===== src/rtl/orb_pkg.sv =====
// Shared widths, FSM states and the per-row tag for the ORB centroid moment path.
package orb_pkg;

  localparam int DEF_BW_IN  = 14;
  localparam int DEF_BW_ROW = 17;
  localparam int DEF_BW_ACC = 22;
  localparam int DEF_N_ROWS = 37;

  localparam int N_IN   = 18;
  localparam int N_PAIR = 9;

  typedef enum logic {
    ST_IDLE,
    ST_ACCUM
  } state_t;

  // err travels with the row that caused it; a dropped stray row carries err with valid low
  typedef struct packed {
    logic valid;
    logic first;
    logic last;
    logic err;
  } row_tag_t;

  function automatic int cntWidth(input int n);
    return (n > 1) ? $clog2(n) : 1;
  endfunction

endpackage


===== src/rtl/centroid_row_adder.sv =====
// Two-stage adder tree: nine pairwise sums, then the full row sum, with the row tag
// carried alongside so every stage stays aligned with its data.
module centroid_row_adder
  import orb_pkg::*;
#(
  parameter int BW_IN  = DEF_BW_IN,
  parameter int BW_ROW = DEF_BW_ROW
) (
  input  logic                     clk,
  input  logic                     rst,
  input  logic                     ena,
  input  row_tag_t                 i_tag,
  input  logic signed [BW_IN-1:0]  i_row [N_IN],
  output logic signed [BW_ROW-1:0] o_sum,
  output row_tag_t                 o_tag,
  output logic                     o_s1Valid
);

  localparam int BW_PAIR = BW_IN + 1;

  logic signed [BW_PAIR-1:0] r_pair [N_PAIR];
  row_tag_t                  r_tag1;
  row_tag_t                  r_tag2;
  logic signed [BW_ROW-1:0]  r_sum;
  logic signed [BW_ROW-1:0]  w_total;

  always_ff @(posedge clk) begin
    if (!rst) begin
      for (int k = 0; k < N_PAIR; k++) begin
        r_pair[k] <= '0;
      end
      r_tag1 <= '0;
    end else if (ena) begin
      for (int k = 0; k < N_PAIR; k++) begin
        r_pair[k] <= BW_PAIR'(i_row[2*k]) + BW_PAIR'(i_row[2*k+1]);
      end
      r_tag1 <= i_tag;
    end
  end

  always_comb begin
    w_total = '0;
    for (int k = 0; k < N_PAIR; k++) begin
      w_total = w_total + BW_ROW'(r_pair[k]);
    end
  end

  always_ff @(posedge clk) begin
    if (!rst) begin
      r_sum  <= '0;
      r_tag2 <= '0;
    end else if (ena) begin
      r_sum  <= w_total;
      r_tag2 <= r_tag1;
    end
  end

  assign o_sum     = r_sum;
  assign o_tag     = r_tag2;
  assign o_s1Valid = r_tag1.valid;

endmodule


===== src/rtl/centroid_moment_accumulator.sv =====
// Reduces one patch of weighted row differences to a single signed centroid moment.
// The input-side FSM tags each row; the accumulator trusts only the tags.
module centroid_moment_accumulator
  import orb_pkg::*;
#(
  parameter int BW_IN  = DEF_BW_IN,
  parameter int BW_ROW = DEF_BW_ROW,
  parameter int BW_ACC = DEF_BW_ACC,
  parameter int N_ROWS = DEF_N_ROWS
) (
  input  logic                     clk,
  input  logic                     rst,
  input  logic                     ena,
  input  logic                     in_valid,
  input  logic                     in_first,
  input  logic signed [BW_IN-1:0]  in1,
  input  logic signed [BW_IN-1:0]  in2,
  input  logic signed [BW_IN-1:0]  in3,
  input  logic signed [BW_IN-1:0]  in4,
  input  logic signed [BW_IN-1:0]  in5,
  input  logic signed [BW_IN-1:0]  in6,
  input  logic signed [BW_IN-1:0]  in7,
  input  logic signed [BW_IN-1:0]  in8,
  input  logic signed [BW_IN-1:0]  in9,
  input  logic signed [BW_IN-1:0]  in10,
  input  logic signed [BW_IN-1:0]  in11,
  input  logic signed [BW_IN-1:0]  in12,
  input  logic signed [BW_IN-1:0]  in13,
  input  logic signed [BW_IN-1:0]  in14,
  input  logic signed [BW_IN-1:0]  in15,
  input  logic signed [BW_IN-1:0]  in16,
  input  logic signed [BW_IN-1:0]  in17,
  input  logic signed [BW_IN-1:0]  in18,
  output logic signed [BW_ACC-1:0] out_moment,
  output logic                     out_valid,
  output logic                     out_err,
  output logic                     busy
);

  localparam int              CNT_W    = cntWidth(N_ROWS);
  localparam logic [CNT_W-1:0] LAST_ROW = CNT_W'(N_ROWS - 1);
  localparam bit              ONE_ROW  = (N_ROWS == 1);

  logic signed [BW_IN-1:0]  w_row [N_IN];
  state_t                   r_state;
  state_t                   w_stateNext;
  logic [CNT_W-1:0]         r_rowCnt;
  logic [CNT_W-1:0]         w_rowCntNext;
  row_tag_t                 w_tagIn;
  row_tag_t                 w_rowTag;
  logic signed [BW_ROW-1:0] w_rowSum;
  logic                     w_s1Valid;
  logic signed [BW_ACC-1:0] w_rowExt;
  logic signed [BW_ACC-1:0] w_accNext;
  logic signed [BW_ACC-1:0] r_acc;
  logic signed [BW_ACC-1:0] r_moment;
  logic                     r_s3Valid;
  logic                     r_outValid;
  logic                     r_outErr;

  assign w_row[0]  = in1;
  assign w_row[1]  = in2;
  assign w_row[2]  = in3;
  assign w_row[3]  = in4;
  assign w_row[4]  = in5;
  assign w_row[5]  = in6;
  assign w_row[6]  = in7;
  assign w_row[7]  = in8;
  assign w_row[8]  = in9;
  assign w_row[9]  = in10;
  assign w_row[10] = in11;
  assign w_row[11] = in12;
  assign w_row[12] = in13;
  assign w_row[13] = in14;
  assign w_row[14] = in15;
  assign w_row[15] = in16;
  assign w_row[16] = in17;
  assign w_row[17] = in18;

  always_ff @(posedge clk) begin
    if (!rst) begin
      r_state  <= ST_IDLE;
      r_rowCnt <= '0;
    end else if (ena) begin
      r_state  <= w_stateNext;
      r_rowCnt <= w_rowCntNext;
    end
  end

  // A first row always opens a fresh patch; if one was already open it is flagged as aborted
  always_comb begin
    w_stateNext  = r_state;
    w_rowCntNext = r_rowCnt;
    w_tagIn      = '0;
    if (in_valid) begin
      if (in_first) begin
        w_tagIn.valid = 1'b1;
        w_tagIn.first = 1'b1;
        w_tagIn.last  = ONE_ROW;
        w_tagIn.err   = (r_state == ST_ACCUM);
        if (ONE_ROW) begin
          w_stateNext  = ST_IDLE;
          w_rowCntNext = '0;
        end else begin
          w_stateNext  = ST_ACCUM;
          w_rowCntNext = CNT_W'(1);
        end
      end else if (r_state == ST_ACCUM) begin
        w_tagIn.valid = 1'b1;
        if (r_rowCnt == LAST_ROW) begin
          w_tagIn.last = 1'b1;
          w_stateNext  = ST_IDLE;
          w_rowCntNext = '0;
        end else begin
          w_rowCntNext = r_rowCnt + CNT_W'(1);
        end
      end else begin
        w_tagIn.err = 1'b1;
      end
    end
  end

  centroid_row_adder #(
    .BW_IN  (BW_IN),
    .BW_ROW (BW_ROW)
  ) u_rowAdder (
    .clk       (clk),
    .rst       (rst),
    .ena       (ena),
    .i_tag     (w_tagIn),
    .i_row     (w_row),
    .o_sum     (w_rowSum),
    .o_tag     (w_rowTag),
    .o_s1Valid (w_s1Valid)
  );

  always_comb begin
    w_rowExt  = BW_ACC'(w_rowSum);
    w_accNext = w_rowTag.first ? w_rowExt : r_acc + w_rowExt;
  end

  // out_moment is a separate register so it holds while the next patch accumulates
  always_ff @(posedge clk) begin
    if (!rst) begin
      r_acc      <= '0;
      r_moment   <= '0;
      r_s3Valid  <= 1'b0;
      r_outValid <= 1'b0;
      r_outErr   <= 1'b0;
    end else if (ena) begin
      r_s3Valid  <= w_rowTag.valid;
      r_outValid <= w_rowTag.valid & w_rowTag.last;
      r_outErr   <= w_rowTag.err;
      if (w_rowTag.valid) begin
        r_acc <= w_accNext;
        if (w_rowTag.last) begin
          r_moment <= w_accNext;
        end
      end
    end
  end

  assign out_moment = r_moment;
  assign out_valid  = r_outValid;
  assign out_err    = r_outErr;
  assign busy       = (r_state == ST_ACCUM) | w_s1Valid | w_rowTag.valid | r_s3Valid;

endmodule

===== config.mk =====
export PLATFORM = ihp-sg13g2
export DESIGN_NAME = centroid_moment_accumulator
export DESIGN_NICKNAME = d
export VERILOG_FILES = /design/src/rtl/orb_pkg.sv /design/src/rtl/centroid_row_adder.sv /design/src/rtl/centroid_moment_accumulator.sv
export SDC_FILE = /design/constraint.sdc
export NUM_CORES = 1
export LEC_CHECK = 0
export BUFFER_PORTS_ARGS = -buffer_cell sg13g2_buf_2
export CAP_MARGIN = 30
export CORE_MARGIN = 20
export CORE_UTILIZATION = 48
export DETAILED_ROUTE_END_ITERATION = 12
export PLACE_DENSITY = 0.73
export SYNTH_ARGS = -nofsm -noshare
export SYNTH_HDL_FRONTEND = slang
export SYNTH_SLANG_ARGS = --single-unit

===== constraint.sdc =====
create_clock -name clk -period 6.45 [get_ports clk]
set_input_delay 0.645 -clock clk [delete_from_list [all_inputs] [get_ports clk]]
set_output_delay 0.645 -clock clk [all_outputs]
set_load 0.005 [all_outputs]

==> flow_metrics.env, run 1 <==
export IMPL_status="finished clean"
export IMPL_detail_route_wl_per_cell_um=23.7
export IMPL_crit_buf_inv=1
export IMPL_antenna_cells=0
export IMPL_cts_buffers=32
export IMPL_regArea_mm2=0.0105
export IMPL_fmax_mhz=310
export IMPL_firstDrtPassIters=5
export IMPL_drc=0
export IMPL_peakVddDrop_mv=4.72
export IMPL_start_util_pct=48.6
export IMPL_syn_area_mm2=0.0373
export IMPL_power_share_switching_pct=31.8
export IMPL_worst_pin_slew_ns=0.636
export IMPL_clock_root_buffer="buf_16"
export IMPL_combPwrFrac_pct=39.2
export IMPL_postCtsSetupBuffers=0
export IMPL_max_stage_delay_ns=0.51
export IMPL_skew_ns=0.00726
export IMPL_drive_gt1_share_pct=9.77
export IMPL_p_sw_uw=1670
export IMPL_tapCellCount=0
export IMPL_portBuffers=281
export IMPL_drv_slew=0
export IMPL_fin_crit_ns=3.23
export IMPL_grt_usage_pct=9.75
export IMPL_drt_iter0_markers=1062
export IMPL_area_growth_pct=10.4
export IMPL_layout_nets=3554
export IMPL_slowest_stage="nor4_1"
export IMPL_cp_top_family="compound AO/OA/AOI/OAI gates"
export IMPL_grt_pass1_vias=19200
export IMPL_hold_viol_final=0
export IMPL_grt_max_degree=9
export IMPL_fillCellCount=4459
export IMPL_hold_buffers=0
export IMPL_cap_violations=0
export IMPL_synth_seq_cells=214
export IMPL_ctsLongestPathBuffers=3
export IMPL_wl_metal2_um=42100
export IMPL_leakagePower_uw=2.42
export IMPL_synth_ff_type="dfrbpq_1"
export IMPL_multiInputGateArea_mm2=0.0238
export IMPL_power_frac_clock_pct=21.9
export IMPL_power_uw=5260
export IMPL_row_count=73
export IMPL_ant_nets=0
export IMPL_crit_top_cell="o21ai_1"
export IMPL_postSynthAreaPerCell_um2=12.5
export IMPL_gp_congestion=0.561
export IMPL_end_kind="register"
export IMPL_core_mm2=0.0768
export IMPL_routed_wl_metal4_um=3010
export IMPL_cts_sinks=214
export IMPL_rsz0062_at_grt="no"
export IMPL_die_height_um=319
export IMPL_yosysUniqueCellTypes=33
export IMPL_finalSetupViolations=0
export IMPL_power_density_mw_per_mm2=128
export IMPL_netlist_instances=2978
export IMPL_cts_tree="built"
export IMPL_yosysSeqAreaShare_pct=28.1
export IMPL_insertion_delay_ns=0.26
export IMPL_finalSetupTns_ns=0
export IMPL_min_path_type="register to register"
export IMPL_grt_overflow=0
export IMPL_cellInternalPower_uw=3590
export IMPL_via_per_inst=6.00
export IMPL_grt_antenna_before_repair=0
export IMPL_ys_warn_count=1
export IMPL_pwr_share_seq_pct=38.9
export IMPL_pin_count=282
export IMPL_worst_ep_required_time_ns=6.57
export IMPL_die_w_um=319
export IMPL_final_cell_mix="xnor2_1, nor2_1, nand2_1"
export IMPL_dpl_hpwl_um=65400
export IMPL_cp_cell_sequence="buf_2 -> a21o_1 -> a221oi_1 -> o21ai_1 -> a221oi_1 -> o21ai_1 -> a21o_1 -> a221oi_1 -> nor4_1 -> a21o_1 -> o21ai_1 -> o21ai_1 -> and2_1 -> nand2b_1 -> xnor2_1 -> nand2_1 -> a21oi_1"
export IMPL_drv_fanout=0
export IMPL_fin_crit_sh_pct=50.0
export IMPL_arrival_ns=3.35
export IMPL_path_class="input port to register"
export IMPL_max_slew_margin_pct=74.6
export IMPL_final_common_cell="xnor2_1"
export IMPL_dr_wl_metal3_um=32900
export IMPL_startpoint_type="input port"
export IMPL_wirelength_um=78000
export IMPL_clkTransAtPathRegs_ns=0.03
export IMPL_ctsHtreeMaxLevel=2
export IMPL_die_area_mm2=0.102
export IMPL_vias=19800
export IMPL_cp_max_fo=4
export IMPL_grt_pass1_wl_um=122000
export IMPL_cts_resized=0
==> cells by family (layout without fill, tap and decap cells) <==
| group | after synthesis | after routing | synth area share, % |
|---|---|---|---|
| AND/OR/NAND/NOR | 1172 | 1172 | 26.0 |
| XOR/XNOR | 483 | 483 | 18.8 |
| multiplexers | 11 | 11 | 0.535 |
| buffers and inverters | 407 | 513 | 8.02 |
| other | 1 | 214 | 0.0194 |
| flip-flops | 214 | 214 | 28.1 |
| AO/OA/AOI/OAI | 690 | 690 | 18.5 |
==> Yosys cell counts (53+ instances only) <==
library cell    n  area share (%)
nand3_1        58             1.4
buf_1         289             5.6
a21o_1         80             2.7
or2_1          53             1.3
dfrbpq_1      214              28
a21oi_1       307             7.5
o21ai_1       212             5.2
xor2_1         95             3.7
inv_1          79             1.2
nand2_1       358             7.0
nor3_1         92             2.2
xnor2_1       388              15
nor2_1        365             7.1
==> registers in the layout, summed over array words and instances, names as in the netlist <==
name	flops
u_rowAdder.r_pair	135
out_moment	22
r_acc	22
u_rowAdder.o_sum	17
r_rowCnt	6
u_rowAdder.o_tag	4
u_rowAdder.r_tag1	3
out_err	1
out_valid	1
r_s3Valid	1
r_state	1
u_rowAdder.o_s1Valid	1
==> power groups by stage <==
stage	Sequential (µW)	Combinational, µW	Clock [µW]
after floorplan	2000	1770	0
after global placement	2060	1970	0
after detailed placement	2060	2040	0
after CTS	2050	2060	1160
after global routing	2060	2310	1210
final	2050	2060	1150
==> layout make-up <==
type | count | area share (%)
multi-input cells | 2356 | 57.8
repair buffers | 400 | 8.28
flip-flops and latches | 214 | 25.4
inverters | 79 | 1.04
clock buffers | 33 | 3.63
clock inverters | 1 | 0.0176
tie cells | 214 | 3.77
==> worst paths after layout <==
path	depth (start not counted)	slack, ns	endpoint	start
max	17	3.22	u_rowAdder.r_pair[0][102]	in14[0]
min	2	0.29	out_moment[19]	out_moment[19]
max reg2reg	16	3.27	u_rowAdder.o_sum[15]	u_rowAdder.r_pair[0][18]
min reg2reg	2	0.29	out_moment[19]	out_moment[19]
==> worst reg2reg max path, stage delays in order (launching register included) <==
cell,delay [ns]
dfrbpq_1,0.25
xnor2_1,0.13
xnor2_1,0.17
o21ai_1,0.17
nand4_1,0.31
and4_1,0.22
nor4_2,0.16
xor2_1,0.25
a21oi_2,0.12
or4_1,0.25
a221oi_1,0.19
nor3_1,0.18
o21ai_1,0.19
nor4_1,0.10
nor4_2,0.18
xnor2_1,0.13
a21oi_1,0.07
==> stage by stage <==
step	cell area (µm²)	instances	setup slack (ns)	hold WS, ns	utilization, %
after floorplan	38900	3191	3.59	0.275	-
after global placement	39700	3263	2.99	0.274	51.7
after detailed placement	39700	3263	2.90	0.286	51.7
after CTS	41200	3297	3.19	0.294	53.7
after global routing	41200	3297	2.85	0.315	53.7
final	41200	3297	3.22	0.287	53.7
==> routing by layer <==
metal | part of all wire [%] | global-route usage (%) | vias up
Metal3 | 42 | 14.9 | 513
Metal4 | 3.9 | 0.201 | 0
Metal5 | 0 | 0 | -
Metal1 | - | - | 10400
Metal2 | 54 | 25.0 | 8869
(Power assumes the default switching activity.)
==> run 2, diff against run 1 <==
--- a/config.mk
+++ b/config.mk
@@ -10,7 +10,7 @@
 export CORE_MARGIN = 20
 export CORE_UTILIZATION = 48
 export DETAILED_ROUTE_END_ITERATION = 12
-export PLACE_DENSITY = 0.73
+export PLACE_DENSITY = 0.75
 export SYNTH_ARGS = -nofsm -noshare
 export SYNTH_HDL_FRONTEND = slang
 export SYNTH_SLANG_ARGS = --single-unit
==> constraint.sdc (replaced) <==
create_clock -name clk -period 2.65 [get_ports clk]
set_input_delay 0.265 -clock clk [delete_from_list [all_inputs] [get_ports clk]]
set_output_delay 0.265 -clock clk [all_outputs]
set_load 0.005 [all_outputs]
==> run 2 against run 1 <==
The flow now finishes with violations (negative setup slack). Critical path depth up 3. Routed wire length up 3.9%. Sequential share of layout area down 1.6 points. Combinational power rose to 3.0 times the previous value. Via count up 3.0%. Worst hold slack worse by 0.031 ns. Clock power up 140%. Register-to-register slack worse by 3.5 ns. Clock-buffer cell count unchanged. Non-clock buffer count up 338. Power rose to 2.7 times the previous value. Worst setup slack worse by 3.5 ns.
==> flow_metrics.env, run 2 (synthesized netlist as in run 1, its figures left out) <==
export IMPL_tapCellCount=0
export IMPL_gr_usage_metal2_pct=24.1
export IMPL_cts_buffers=32
export IMPL_die_area_mm2=0.102
export IMPL_failed_checks="negative setup slack"
export IMPL_grtUsagemetal4_pct=0.0752
export IMPL_peakVddDrop_mv=17.9
export IMPL_area_growth_pct=18.2
export IMPL_skew_ns=0.00664
export IMPL_start_util_pct=48.6
export IMPL_portBuffers=281
export IMPL_firstDrtPassIters=5
export IMPL_arrival_ns=3.04
export IMPL_layout_nets=3892
export IMPL_drive_gt1_share_pct=11.5
export IMPL_drv_fanout=0
export IMPL_min_path_type="input port to register"
export IMPL_slowest_stage="or4_1"
export IMPL_drc=0
export IMPL_regMostFlops="u_rowAdder.r_pair"
export IMPL_final_common_cell="buf_1"
export IMPL_finalSetupTns_ns=-1.48
export IMPL_vias=20400
export IMPL_row_count=73
export IMPL_ctsLongestPathBuffers=3
export IMPL_antenna_cells=0
export IMPL_finalSetupViolations=8
export IMPL_ctsHtreeMaxLevel=2
export IMPL_power_density_mw_per_mm2=316
export IMPL_grt_overflow=0
export IMPL_hold_buffers=0
export IMPL_worst_pin_slew_ns=0.348
export IMPL_startpoint_type="register"
export IMPL_fin_crit_ns=2.92
export IMPL_grt_busiest_layer="Metal2"
export IMPL_die_w_um=319
export IMPL_core_mm2=0.0768
export IMPL_regArea_mm2=0.0105
export IMPL_path_class="register to register"
export IMPL_die_height_um=319
export IMPL_wirelength_um=81000
export IMPL_fin_ws_ns=-0.268
export IMPL_grt_pass1_vias=20200
export IMPL_grt_antenna_before_repair=0
export IMPL_max_stage_delay_ns=0.28
export IMPL_rsz0062_at_grt="yes"
export IMPL_fillCellCount=4450
export IMPL_multiInputGateArea_mm2=0.0241
export IMPL_worst_ep_required_time_ns=2.77
export IMPL_pin_count=282
export IMPL_fin_crit_sh_pct=110
export IMPL_cts_tree="built"
export IMPL_status="finished with violations"
export IMPL_gp_congestion=0.581
export IMPL_cts_sinks=214
export IMPL_final_cell_mix="buf_1, xnor2_1, nor2_1"
export IMPL_fmax_mhz=343
export IMPL_drt_iter0_markers=990
export IMPL_cap_violations=0
export IMPL_end_kind="register"
export IMPL_leakagePower_uw=2.24
export IMPL_stdcell_count=3635
export IMPL_grt_usage_pct=10.1
export IMPL_grt_pass1_wl_um=125000
export IMPL_hold_viol_final=0
export IMPL_grt_max_degree=9
export IMPL_place_inst=3494
export IMPL_clkTransAtPathRegs_ns=0.03
export IMPL_grt_use_metal3_pct=16.8
export IMPL_ant_nets=0
export IMPL_drv_slew=0
export IMPL_insertion_delay_ns=0.25
export IMPL_detail_route_wl_per_cell_um=22.3
export IMPL_via_per_inst=5.61
export IMPL_dpl_hpwl_um=66800
export IMPL_largest_register_ffs=135
export IMPL_max_slew_margin_pct=86.1
export IMPL_cp_cell_sequence="xnor2_1 -> xnor2_1 -> buf_2 -> a21oi_2 -> or4_1 -> a221oi_1 -> buf_1 -> nor4_2 -> xor2_1 -> nor3_1 -> or4_1 -> a221oi_1 -> buf_2 -> nor3_2 -> o21ai_1 -> buf_1 -> nor4_2 -> nor4_2 -> xnor2_1 -> a21oi_1"
export IMPL_clock_root_buffer="buf_16"
export IMPL_cp_max_fo=5
-- run 2: cell count changes in the layout (fill, tap and decap cells not counted), sizes merged --
cell  before  now
buf      433  771
-- run 2: path summary, 6_finish.rpt --
path,end,slack (ns),cells past startpoint,startpoint
setup / recovery,u_rowAdder.o_sum[15],-0.27,20,u_rowAdder.r_pair[0][33]
hold / removal,u_rowAdder.r_pair[0][119],0.26,3,in15[13]
setup reg to reg,u_rowAdder.o_sum[15],-0.27,20,u_rowAdder.r_pair[0][33]
hold reg to reg,out_moment[19],0.30,2,out_moment[19]
-- run 2: worst max-delay path, delay by kind of cell (launching register included) --
kind	cells	cell delay (ns)
flip-flops	1	0.19
XOR/XNOR	4	0.56
buffers and inverters	4	0.51
AO/OA/AOI/OAI	5	0.64
AND/OR/NAND/NOR	7	0.88
-- run 2: routing by layer --
layer | wire length, µm | vias to the layer above | part of all wire (%)
Metal1 | - | 11100 | -
Metal3 | 36600 | 397 | 45
Metal2 | 42100 | 8905 | 52
Metal4 | 2300 | 2 | 2.8
Metal5 | 9 | - | 0.011
-- run 2: layout make-up --
type                    instances  area share, %
multi-input cells            2356           54.6
inverters                      79          0.975
tie cells                     214           3.52
flip-flops and latches        214           23.8
repair buffers                738           13.7
clock inverters                 1         0.0165
clock buffers                  33           3.39
-- run 2: timing repair --
item | CTS | global route
resized for setup | 23 | 46
setup buffers | 59 | 55
pin swaps | 39 | 66
setup endpoints to repair | 7 | 28
-- run 2: power breakdown --
part           switching (µW)  total (µW)  internal (µW)
clock                     975        2790           1810
combinational            3340        6200           2860
sequential                209        4970           4760
-- run 2: through the flow --
| stage | hold WS [ns] | area, µm² | power (µW) | utilization, % | setup slack, ns |
|---|---|---|---|---|---|
| 2_1_floorplan | 0.275 | 38900 | 9160 | - | 0.00463 |
| 3_3_place_gp | 0.284 | 41500 | 10400 | 54.0 | -0.116 |
| 3_5_place_dp | 0.292 | 41500 | 10600 | 54.0 | -0.206 |
| 4_1_cts | 0.214 | 43600 | 13700 | 56.7 | -0.0771 |
| 5_1_grt | 0.227 | 44100 | 14800 | 57.4 | -0.456 |
| 6_report | 0.255 | 44100 | 14000 | 57.4 | -0.268 |
